### src/rtl/lcd_sched.sv
// lcd_sched: power-on sequencer and two-port byte arbiter for an
// HD44780-class character LCD in 4-bit bus mode.
//
// After reset the block waits PWR_WAIT cycles and then runs the controller
// init ROM. It then accepts byte writes from two requesters, granting them
// round-robin. Each granted byte goes out as two E-strobed nibbles,
// followed by a settle wait.
//
// Handshake (valid/ready): a transfer happens on a rising clk edge where
// reqN_valid && reqN_ready. reqN_ready is combinational and is only high in
// IDLE once init is done, for the requester chosen by the arbiter. A
// requester holds valid/rs/data stable until it sees ready. Dropping valid
// before the grant has no effect.
//
// Ports:
//   clk, rst_n            system clock, async active-low reset
//   reqN_valid/rs/data    byte request (rs: 0 = command, 1 = character)
//   reqN_ready            grant for requester N
//   init_done             init sequence finished (sticky until reset)
//   busy                  high unless idle with init done
//   rs_out, enable_out,
//   data_out[3:0]         LCD RS, E, DB7..DB4
module lcd_sched #(
    parameter int EN_HIGH  = 12,
    parameter int NIB_GAP  = 12,
    parameter int CMD_WAIT = 600,
    parameter int CLR_WAIT = 24000,
    parameter int PWR_WAIT = 480000
) (
    input  logic       clk,
    input  logic       rst_n,
    input  logic       req0_valid,
    input  logic       req0_rs,
    input  logic [7:0] req0_data,
    output logic       req0_ready,
    input  logic       req1_valid,
    input  logic       req1_rs,
    input  logic [7:0] req1_data,
    output logic       req1_ready,
    output logic       init_done,
    output logic       busy,
    output logic       rs_out,
    output logic       enable_out,
    output logic [3:0] data_out
);

    localparam int MAX_A    = (PWR_WAIT > CLR_WAIT) ? PWR_WAIT : CLR_WAIT;
    localparam int MAX_B    = (CMD_WAIT > EN_HIGH) ? CMD_WAIT : EN_HIGH;
    localparam int MAX_C    = (MAX_B > NIB_GAP) ? MAX_B : NIB_GAP;
    localparam int MAX_WAIT = (MAX_A > MAX_C) ? MAX_A : MAX_C;
    localparam int CW       = $clog2(MAX_WAIT) + 1;

    // Terminal counts: a phase lasting N cycles ends when the counter is N-1.
    localparam logic [CW-1:0] PWR_LAST = CW'(PWR_WAIT - 1);
    localparam logic [CW-1:0] CLR_LAST = CW'(CLR_WAIT - 1);
    localparam logic [CW-1:0] CMD_LAST = CW'(CMD_WAIT - 1);
    localparam logic [CW-1:0] EN_LAST  = CW'(EN_HIGH - 1);
    localparam logic [CW-1:0] GAP_LAST = CW'(NIB_GAP - 1);

    typedef enum logic [3:0] {
        S_PWR,
        S_INIT,
        S_IDLE,
        S_SET_HI,
        S_EN_HI,
        S_GAP_HI,
        S_SET_LO,
        S_EN_LO,
        S_GAP_LO,
        S_WAIT
    } state_t;

    state_t        state_q, state_d;
    logic [CW-1:0] cnt_q, cnt_d;
    logic [2:0]    step_q, step_d;
    logic          last_grant_q, last_grant_d;
    logic          init_done_q, init_done_d;
    logic          hold_rs_q, hold_rs_d;
    logic [7:0]    hold_data_q, hold_data_d;
    logic          hold_nib_q, hold_nib_d;
    logic          rs_out_q, rs_out_d;
    logic [3:0]    data_out_q, data_out_d;

    logic          idle_ok;
    logic          grant0;
    logic          grant1;
    logic [CW-1:0] wait_last;
    logic [7:0]    rom_byte;

    // Init ROM. Steps 0..3 are nibble-only (the nibble sits in [7:4]);
    // steps 4..7 are full bytes.
    always_comb begin
        rom_byte = 8'h00;
        case (step_q)
            3'd0:    rom_byte = 8'h30;
            3'd1:    rom_byte = 8'h30;
            3'd2:    rom_byte = 8'h30;
            3'd3:    rom_byte = 8'h20;
            3'd4:    rom_byte = 8'h28;
            3'd5:    rom_byte = 8'h0C;
            3'd6:    rom_byte = 8'h01;
            default: rom_byte = 8'h06;
        endcase
    end

    // Only the first wake-up nibble needs the long wait. Full bytes use the
    // long wait for clear/home commands.
    always_comb begin
        wait_last = CMD_LAST;
        if (hold_nib_q) begin
            if (step_q == 3'd0) wait_last = CLR_LAST;
        end else if (!hold_rs_q && (hold_data_q == 8'h01 || hold_data_q == 8'h02)) begin
            wait_last = CLR_LAST;
        end
    end

    // Round-robin: a lone requester wins. When both are valid, the one not
    // granted last time wins.
    assign idle_ok    = (state_q == S_IDLE) && init_done_q;
    assign grant0     = req0_valid && (!req1_valid || last_grant_q);
    assign grant1     = req1_valid && (!req0_valid || !last_grant_q);
    assign req0_ready = idle_ok && grant0;
    assign req1_ready = idle_ok && grant1;

    always_comb begin
        state_d      = state_q;
        cnt_d        = cnt_q;
        step_d       = step_q;
        last_grant_d = last_grant_q;
        init_done_d  = init_done_q;
        hold_rs_d    = hold_rs_q;
        hold_data_d  = hold_data_q;
        hold_nib_d   = hold_nib_q;
        rs_out_d     = rs_out_q;
        data_out_d   = data_out_q;

        case (state_q)
            S_PWR: begin
                if (cnt_q == PWR_LAST) begin
                    cnt_d   = '0;
                    step_d  = 3'd0;
                    state_d = S_INIT;
                end else begin
                    cnt_d = cnt_q + 1'b1;
                end
            end
            S_INIT: begin
                hold_data_d = rom_byte;
                hold_rs_d   = 1'b0;
                hold_nib_d  = !step_q[2];
                state_d     = S_SET_HI;
            end
            S_IDLE: begin
                if (req0_ready && req0_valid) begin
                    hold_data_d  = req0_data;
                    hold_rs_d    = req0_rs;
                    hold_nib_d   = 1'b0;
                    last_grant_d = 1'b0;
                    state_d      = S_SET_HI;
                end else if (req1_ready && req1_valid) begin
                    hold_data_d  = req1_data;
                    hold_rs_d    = req1_rs;
                    hold_nib_d   = 1'b0;
                    last_grant_d = 1'b1;
                    state_d      = S_SET_HI;
                end
            end
            S_SET_HI: begin
                cnt_d   = '0;
                state_d = S_EN_HI;
            end
            S_EN_HI: begin
                if (cnt_q == EN_LAST) begin
                    cnt_d   = '0;
                    state_d = S_GAP_HI;
                end else begin
                    cnt_d = cnt_q + 1'b1;
                end
            end
            S_GAP_HI: begin
                if (cnt_q == GAP_LAST) begin
                    cnt_d   = '0;
                    state_d = hold_nib_q ? S_WAIT : S_SET_LO;
                end else begin
                    cnt_d = cnt_q + 1'b1;
                end
            end
            S_SET_LO: begin
                cnt_d   = '0;
                state_d = S_EN_LO;
            end
            S_EN_LO: begin
                if (cnt_q == EN_LAST) begin
                    cnt_d   = '0;
                    state_d = S_GAP_LO;
                end else begin
                    cnt_d = cnt_q + 1'b1;
                end
            end
            S_GAP_LO: begin
                if (cnt_q == GAP_LAST) begin
                    cnt_d   = '0;
                    state_d = S_WAIT;
                end else begin
                    cnt_d = cnt_q + 1'b1;
                end
            end
            S_WAIT: begin
                if (cnt_q == wait_last) begin
                    cnt_d = '0;
                    if (init_done_q) begin
                        state_d = S_IDLE;
                    end else if (step_q == 3'd7) begin
                        init_done_d = 1'b1;
                        state_d     = S_IDLE;
                    end else begin
                        step_d  = step_q + 3'd1;
                        state_d = S_INIT;
                    end
                end else begin
                    cnt_d = cnt_q + 1'b1;
                end
            end
            default: begin
                state_d = S_PWR;
                cnt_d   = '0;
            end
        endcase

        // The bus registers load on entry to a SET state, so RS/DB are valid
        // during the SET cycle and then hold until the next SET.
        if (state_d == S_SET_HI) begin
            rs_out_d   = hold_rs_d;
            data_out_d = hold_data_d[7:4];
        end else if (state_d == S_SET_LO) begin
            data_out_d = hold_data_q[3:0];
        end
    end

    always_ff @(posedge clk or negedge rst_n) begin
        if (!rst_n) begin
            state_q      <= S_PWR;
            cnt_q        <= '0;
            step_q       <= 3'd0;
            last_grant_q <= 1'b1;
            init_done_q  <= 1'b0;
            hold_rs_q    <= 1'b0;
            hold_data_q  <= 8'h00;
            hold_nib_q   <= 1'b0;
            rs_out_q     <= 1'b0;
            data_out_q   <= 4'h0;
        end else begin
            state_q      <= state_d;
            cnt_q        <= cnt_d;
            step_q       <= step_d;
            last_grant_q <= last_grant_d;
            init_done_q  <= init_done_d;
            hold_rs_q    <= hold_rs_d;
            hold_data_q  <= hold_data_d;
            hold_nib_q   <= hold_nib_d;
            rs_out_q     <= rs_out_d;
            data_out_q   <= data_out_d;
        end
    end

    // E is decoded straight from the state register so it drops with reset.
    assign enable_out = (state_q == S_EN_HI) || (state_q == S_EN_LO);
    assign busy       = !idle_ok;
    assign init_done  = init_done_q;
    assign rs_out     = rs_out_q;
    assign data_out   = data_out_q;

endmodule

### config.mk
export PLATFORM = asap7
export DESIGN_NAME = lcd_sched
export DESIGN_NICKNAME = d
export VERILOG_FILES = /design/src/rtl/lcd_sched.sv
export SDC_FILE = /design/constraint.sdc
export NUM_CORES = 1
export LEC_CHECK = 0
export BUFFER_PORTS_ARGS = -buffer_cell BUFx3_ASAP7_75t_R
export CAP_MARGIN = 5
export CORE_ASPECT_RATIO = 1.75
export CORE_MARGIN = 2
export CORE_UTILIZATION = 29
export CORNER = TC
export CTS_BUF_LIST = BUFx4_ASAP7_75t_R BUFx8_ASAP7_75t_R BUFx16f_ASAP7_75t_R
export CTS_CLUSTER_SIZE = 30
export DETAILED_ROUTE_END_ITERATION = 10
export PLACE_DENSITY_LB_ADDON = 0.05
export SLEW_MARGIN = 20
export SYNTH_ARGS = -nofsm -noshare
export SYNTH_HDL_FRONTEND = slang
export SYNTH_SLANG_ARGS = --single-unit
export TNS_END_PERCENT = 50
### constraint.sdc
# times in ps, capacitances in fF
create_clock -name clk -period 345 [get_ports clk]
set_input_delay 0 -clock clk [delete_from_list [all_inputs] [get_ports clk]]
set_output_delay 0 -clock clk [all_outputs]
set_load 1 [all_outputs]
==> reports/results.tsv, run 1 <==
stage	metric	value	unit
grt	global_route.overflow_total	0	
timing	finalClockSkew	4.44	ps
timing	setup-violations-final	0	
power	p_per_area	3210	mW/mm²
clock_tree	tritoncts_num_sinks	44	
worst_setup_path	end_kind	register	
worst_setup_path	timing.setup.critical_path_class	register to register	
cells_and_area	flow.area_growth_from_synthesis	33.5	%
routing	postRouteWirelength	1.21	mm
synth	syn-cell-area	42.6	µm²
clock_tree	clkTransAtPathRegs	25	ps
worst_setup_path	cp_slowest_stage_delay	77	ps
timing	f_max	3.01	GHz
synth	share_of_async_settable_or_async_resettable_flops_after_synthesis	100	%
worst_setup_path	worst_r2r_endpoint	data_out[1]$_DFFE_PN0P_	
timing	drv_slew	0	
grt	grt.total_usage	5.59	%
synth	mean_instance_size_in_the_synthesized_netlist	0.136	µm²
worst_setup_path	rrSetupSlack	13	ps
worst_setup_path	worst_setup_path_start_kind	register	
die	floorplan.initialDensity	30.0	%
die	ios	32	
routing	m4RoutedLength	50	µm
cells_and_area	post_route_cells_drive_above_1_share	38.4	%
routing	drc	0	
power	peakVddDrop	1930	µV
grt	grt_pass1_wl	1.87	mm
hold_path	hold_path_class	primary input to register	
cells_and_area	insertedDiodeCount	0	
routing	drtIter0Drc	59	
worst_setup_path	r2r-start	init_done$_DFFE_PN0P_	
clock_tree	clkLatencyLatePin	59	ps
worst_setup_path	worst-path-stages	7	
die	standard_cell_core_area	142	µm²
clock_tree	cts-htree-levels	2	
grt	grt_start_max_net_pins	45	
clock_tree	clk_path_buf_depth	2	
timing	timing.final.hold_violations	0	
hold_path	hold-path-endpoint	last_grant_q$_DFFE_PN1P_	
routing	route.detailed.vias_per_inst	6.10	
timing	final_min_period_over_clock_period	96.3	%
synth	synthesis.yosys.warnings	1	
place	place.port_buffers	31	
synth	synthesis.instances	314	
synth	synth_cell_type_count	37	
worst_setup_path	required	387	ps
timing	fin_crit	332	ps
timing	rsz0062_at_grt	false	
place	gp_congestion	0.583	
die	die_w	13.2	µm
power	leakage	0.0542	µW
clock_tree	cts_root_buffer	BUFx4_ASAP7_75t_R	
worst_setup_path	critPathLaunch	init_done$_DFFE_PN0P_	
place	dp.final_hpwl	978	µm
clock_tree	clock_tree_from_tritoncts	built	
clock_tree	cts_buffers	5	
worst_setup_path	critical_path_cell_sequence	INVx1 > AND4x1 > AND3x1 > AO222x2 > BUFx2 > AO31x2 > BUFx2	
timing	tns	0	ps
hold_path	worst_hold_startpoint	req1_valid	
cells_and_area	layoutNonFillerInstCount	580	
routing	wl_m3	736	µm
synth	synth-main-ff-cell	DFFASRHQNx1_ASAP7_75t_R	
die	rows	58	
worst_setup_path	number_of_buffer_and_inverter_instances_along_the_worst_setup_path	3	
worst_setup_path	r2r_cells	7	
timing	worst_margin_pin_slew	211	ps
worst_setup_path	critical-path-slowest-cell	DFFASRHQNx1_ASAP7_75t_R	
die	dieArea	264	µm²
routing	num_vias	3540	
routing	route.antenna.remaining_nets	0	
routing	drt-m2-wl	392	µm
cells_and_area	num-nets-final	486	
run	max_cap_violations	0	
worst_setup_path	timing.critical_path.max_delay_family	simple AND/OR/NAND/NOR gates	
worst_setup_path	critPathMaxFanout	11	
hold_path	holdPathStages	5	
worst_setup_path	arrival	374	ps
grt	via_count_of_the_first_global_routing_pass	3419	
routing	wl_cell	2.08	µm
synth	post_synthesis_sequential_element_count	44	
timing	max-slew-margin-rel	34.0	%
synth	synth_seq_area_share	39.1	%
die	die_height	20.0	µm
routing	detail_route.first_pass.iterations	3	
place	dpl.cell_count	530	
status	status	completed	
worst_setup_path	crit_path_frequent_cell	BUFx2_ASAP7_75t_R	
[worst reg2reg max path, stage by stage (launching register included)]
cell and delay (ps):
DFFASRHQNx1_ASAP7_75t_R 77, INVx1_ASAP7_75t_R 22, AND4x1_ASAP7_75t_R 49, AND3x1_ASAP7_75t_R 64
AO222x2_ASAP7_75t_R 42, BUFx2_ASAP7_75t_R 21, AO31x2_ASAP7_75t_R 24, BUFx2_ASAP7_75t_R 17
[registers in the layout (all words and copies together) (netlist names)]
register	cells
hold_rs_q	1
hold_nib_q	1
state_q	4
step_q	3
rs_out	1
cnt_q	20
data_out	4
hold_data_q	8
last_grant_q	1
init_done	1
[cell usage after synthesis (2+ instances only)]
cell	n	share of area, %
AND2x2_ASAP7_75t_R	13	2.7
AND3x1_ASAP7_75t_R	15	3.1
AND4x1_ASAP7_75t_R	13	3.1
AND5x1_ASAP7_75t_R	4	1.1
AO21x1_ASAP7_75t_R	26	5.3
AO221x1_ASAP7_75t_R	5	1.7
AO222x2_ASAP7_75t_R	5	2.1
AO22x1_ASAP7_75t_R	4	1.2
AO32x1_ASAP7_75t_R	10	2.7
AOI21x1_ASAP7_75t_R	10	2.7
BUFx2_ASAP7_75t_R	14	2.4
DFFASRHQNx1_ASAP7_75t_R	44	39
INVx1_ASAP7_75t_R	41	4.2
NAND2x1_ASAP7_75t_R	18	3.7
NAND3x1_ASAP7_75t_R	5	1.9
NAND3x2_ASAP7_75t_R	2	1.4
NOR2x1_ASAP7_75t_R	11	2.3
OA211x2_ASAP7_75t_R	4	1.1
OA21x2_ASAP7_75t_R	8	1.9
OAI21x1_ASAP7_75t_R	7	1.9
OR2x2_ASAP7_75t_R	10	2.1
OR2x4_ASAP7_75t_R	2	0.55
OR3x1_ASAP7_75t_R	14	2.9
OR4x1_ASAP7_75t_R	7	1.7
OR5x1_ASAP7_75t_R	7	1.9
XOR2x2_ASAP7_75t_R	4	1.5
[power breakdown]
group | internal, µW | switching, µW
Sequential | 85.0 | 0
Combinational | 8.81 | 9.21
Clock | 28.6 | 51.1
[worst max path at each step]
| stage | end | slack, ps |
|---|---|---|
| 6_report | data_out[1]$_DFFE_PN0P_ | 13 |
| 4_1_cts | data_out[1]$_DFFE_PN0P_ | 8 |
| 3_5_place_dp | step_q[1]$_DFFE_PN0P_ | 17 |
| 2_1_floorplan | step_q[2]$_DFFE_PN0P_ | 3 |
| 3_3_place_gp | step_q[1]$_DFFE_PN0P_ | 19 |
| 5_1_grt | data_out[1]$_DFFE_PN0P_ | 0.9 |
[per-layer routing]
metal | share of wire [%] | vias to the layer above | track usage [%]
M5 | 2.5 | 0 | 1.53
M2 | 32 | 2025 | 9.33
M3 | 61 | 99 | 14.3
M1 | - | 1397 | -
M6 | 0 | 0 | 0
M7 | 0 | - | 0
M4 | 4.1 | 19 | 1.33
[per-stage QoR]
stage / setup WS [ps] / total power, µW / utilization (%) / hold slack (ps) / area, µm²
after detailed placement: 17.0 / 100 / 37.3 / 23.4 / 53.0
after floorplan: 2.70 / 91.6 / - / -26.7 / 44.5
after global placement: 19.3 / 100 / 37.3 / 23.8 / 53.0
after CTS: 7.59 / 186 / 39.9 / 1.19 / 56.7
after global routing: 0.938 / 192 / 40.1 / 1.49 / 56.9
final: 12.9 / 183 / 40.1 / 3.56 / 56.9
[cells in the final DEF, fill, tap and decap left out, types with 2 or more instances in the layout]
master and count:
OR3x1_ASAP7_75t_R 14, AND3x1_ASAP7_75t_R 14, OR2x4_ASAP7_75t_R 2, NOR2x1_ASAP7_75t_R 11, NAND3x2_ASAP7_75t_R 2, AO32x1_ASAP7_75t_R 10, AND5x1_ASAP7_75t_R 4, OA21x2_ASAP7_75t_R 8
DFFASRHQNx1_ASAP7_75t_R 44, BUFx3_ASAP7_75t_R 72, BUFx4_ASAP7_75t_R 5, OA211x2_ASAP7_75t_R 4, BUFx2_ASAP7_75t_R 42, AO222x2_ASAP7_75t_R 5, OR4x1_ASAP7_75t_R 7, OR5x1_ASAP7_75t_R 7
INVx1_ASAP7_75t_R 41, AO221x1_ASAP7_75t_R 5, NAND3x1_ASAP7_75t_R 5, AO21x1_ASAP7_75t_R 26, AO22x1_ASAP7_75t_R 4, OR2x2_ASAP7_75t_R 10, AND4x1_ASAP7_75t_R 13, AOI21x1_ASAP7_75t_R 10
OAI21x1_ASAP7_75t_R 7, AND2x2_ASAP7_75t_R 13, XOR2x2_ASAP7_75t_R 4, NAND2x1_ASAP7_75t_R 18, TIEHIx1_ASAP7_75t_R 44
[timing repair]
item / in CTS / in global routing
hold endpoints to repair: 59 / 1
hold buffers: 41 / 1
endpoints found under the setup margin: 0 / 1
gates resized for setup: 0 / 1
setup buffers: 0 / 1
[logic make-up after synthesis]
logic type,synth area share (%)
buffers and inverters,6.94
other,0.103
XOR/XNOR,1.50
AND/OR/NAND/NOR,29.1
flip-flops,39.1
AO/OA/AOI/OAI,23.3
[area by class of cell]
| class | instances | area, µm² |
|---|---|---|
| fill | 770 | 85.2 |
| multi-input combinational | 213 | 23.0 |
| sequential | 44 | 16.7 |
| timing repair buffer | 115 | 9.51 |
| tap | 116 | 3.38 |
| tie | 44 | 1.92 |
| inverter | 41 | 1.79 |
| clock buffer | 5 | 0.510 |
| clock inverter | 2 | 0.146 |
No activity file was read; power rests on OpenSTA's default activity.
==> run 2, diff against run 1 <==
--- a/config.mk
+++ b/config.mk
@@ -14,7 +14,7 @@
 export CTS_BUF_LIST = BUFx4_ASAP7_75t_R BUFx8_ASAP7_75t_R BUFx16f_ASAP7_75t_R
 export CTS_CLUSTER_SIZE = 30
 export DETAILED_ROUTE_END_ITERATION = 10
-export PLACE_DENSITY_LB_ADDON = 0.05
+export PLACE_DENSITY = 0.53
 export SLEW_MARGIN = 20
 export SYNTH_ARGS = -nofsm -noshare
 export SYNTH_HDL_FRONTEND = slang
==> reports/results.tsv, run 2 (same netlist as run 1, synthesis figures left out) <==
stage	metric	value	unit
routing	wl_m3	652	µm
clock_tree	cts_root_buffer	BUFx4_ASAP7_75t_R	
routing	drc	0	
worst_setup_path	arrival	380	ps
die	dieArea	264	µm²
hold_path	holdPathStages	4	
die	standard_cell_core_area	142	µm²
routing	drtIter0Drc	140	
power	leakage	0.0526	µW
cells_and_area	num-nets-final	477	
routing	route.antenna.remaining_nets	0	
timing	rsz0062_at_grt	false	
clock_tree	clock_tree_from_tritoncts	built	
clock_tree	clk_path_buf_depth	2	
cells_and_area	post_route_cells_drive_above_1_share	37.1	%
power	p_per_area	3520	mW/mm²
clock_tree	clkTransAtPathRegs	26	ps
routing	detail_route.first_pass.iterations	4	
clock_tree	cts.repair.resized	0	
routing	route.detailed.vias_per_inst	6.24	
power	cellInternalPower	140	µW
grt	global_route.overflow_total	0	
cells_and_area	largest_reg_flops	20	
worst_setup_path	end_kind	register	
timing	fin_crit	338	ps
routing	m4RoutedLength	51	µm
clock_tree	cts_buffers	5	
die	rows	58	
grt	grt_pass1_wl	1.76	mm
timing	final_min_period_over_clock_period	98.0	%
timing	timing.final.hold_violations	0	
place	gp_congestion	0.575	
die	die_w	13.2	µm
timing	max-slew-margin-rel	35.9	%
timing	drv_slew	0	
die	die_height	20.0	µm
clock_tree	clkLatencyLatePin	58	ps
power	power.net_switching	58.3	µW
power	peakVddDrop	1720	µV
power	pwr-share-seq	42.9	%
routing	num_vias	3569	
power	net_switching_fraction_of_the_power	29.4	%
cells_and_area	flow.area_growth_from_synthesis	32.1	%
run	max_cap_violations	0	
worst_setup_path	required	387	ps
worst_setup_path	r2r_cells	7	
power	share_clk_of_total_power	48.0	%
routing	wl_cell	1.97	µm
grt	grt.total_usage	5.09	%
grt	via_count_of_the_first_global_routing_pass	3373	
routing	postRouteWirelength	1.13	mm
cells_and_area	most_frequent_cells_in_the_layout	BUFx3_ASAP7_75t_R, DFFASRHQNx1_ASAP7_75t_R, TIEHIx1_ASAP7_75t_R, INVx1_ASAP7_75t_R, BUFx2_ASAP7_75t_R	
worst_setup_path	timing.setup.critical_path_class	register to register	
timing	setup-violations-final	0	
clock_tree	cts-htree-levels	2	
timing	timing.hold.ws	2.52	ps
routing	drt-m2-wl	403	µm
cells_and_area	layout.cells.most_common	BUFx3_ASAP7_75t_R	
timing	finalClockSkew	3.58	ps
die	ios	32	
clock_tree	tritoncts_num_sinks	44	
place	place.port_buffers	31	
timing	worst_margin_pin_slew	205	ps
cells_and_area	largest_register	cnt_q	
power	p_comb_share	9.1	%
die	floorplan.initialDensity	30.0	%
cells_and_area	reg.largest.list	cnt_q (20), hold_data_q (8)	
timing	tns	0	ps
place	dp.final_hpwl	868	µm
worst_setup_path	worst_setup_path_start_kind	register	
status	status	completed	
cells_and_area	insertedDiodeCount	0	
grt	grt_start_max_net_pins	45	
timing	f_max	2.96	GHz
worst_setup_path	critPathMaxFanout	5	
hold_path	hold_path_class	primary input to register	
==> run 2: cell types whose count changed in the layout (fill, tap and decap cells not counted), sizes merged <==
cell	before	now
BUF	120	114
INV	43	41
==> run 2: power by group through the flow <==
stage	registers, µW	logic (µW)	clock network (µW)
after global placement	87.9	12.5	0
after detailed placement	87.9	12.5	0
after CTS	85.0	17.3	97.3
final	85.0	18.0	95.2
after global routing	84.9	19.3	103
after floorplan	87.9	3.65	0
==> run 2: routing by layer <==
layer / vias up / GRT usage (%) / share of wire, %
M1: 1378 / - / -
M2: 2051 / 9.85 / 36
M3: 124 / 12.2 / 58
M4: 16 / 1.11 / 4.5
M5: 0 / 1.12 / 1.6
M6: 0 / 0 / 0
M7: - / 0 / 0
==> run 2: layout make-up <==
class / count / area (µm²)
clock buffer: 8 / 0.889
fill: 733 / 85.8
inverter: 41 / 1.79
multi-input combinational: 213 / 22.9
sequential: 44 / 16.7
tap: 116 / 3.38
tie: 44 / 1.92
timing repair buffer: 106 / 8.69
==> run 2: metrics by stage <==
step / util, % / setup WS (ps) / instance area, µm² / total power, µW / std cells
floorplan: - / 2.70 / 44.5 / 91.6 / 357
global placement: 36.7 / 10.9 / 52.2 / 100 / 520
detailed placement: 36.7 / 6.47 / 52.2 / 100 / 520
CTS: 39.2 / 1.68 / 55.7 / 200 / 565
global route: 39.6 / 0.974 / 56.3 / 207 / 572
finish: 39.6 / 6.94 / 56.3 / 198 / 572
==> run 2: worst paths after layout <==
| kind | slack, ps | end | start |
|---|---|---|---|
| worst min register to register | 62 | last_grant_q$_DFFE_PN1P_ | last_grant_q$_DFFE_PN1P_ |
| worst min-delay path | 3 | hold_data_q[1]$_DFFE_PN0P_ | req0_data[1] |
| max in group asynchronous | 260 | last_grant_q$_DFFE_PN1P_ | rst_n |
| min in group asynchronous | 6 | rs_out$_DFFE_PN0P_ | rst_n |
| worst max-delay path | 7 | cnt_q[14]$_DFFE_PN0N_ | cnt_q[4]$_DFFE_PN0N_ |
| worst max register to register | 7 | cnt_q[14]$_DFFE_PN0N_ | cnt_q[4]$_DFFE_PN0N_ |
==> run 2: timing repair <==
action / CTS / global route
hold buffers: 37 / 3
setup buffers: 0 / 4
endpoints found under the hold margin: 59 / 3
setup endpoints to repair: 0 / 8
==> run 2: critical path, stage by stage, from the launching register on <==
cell,delay (ps)
DFFASRHQNx1_ASAP7_75t_R,65
OR4x2_ASAP7_75t_R,53
BUFx3_ASAP7_75t_R,25
OR5x1_ASAP7_75t_R,56
OR3x1_ASAP7_75t_R,37
OR3x1_ASAP7_75t_R,33
XOR2x2_ASAP7_75t_R,34
AND2x2_ASAP7_75t_R,19
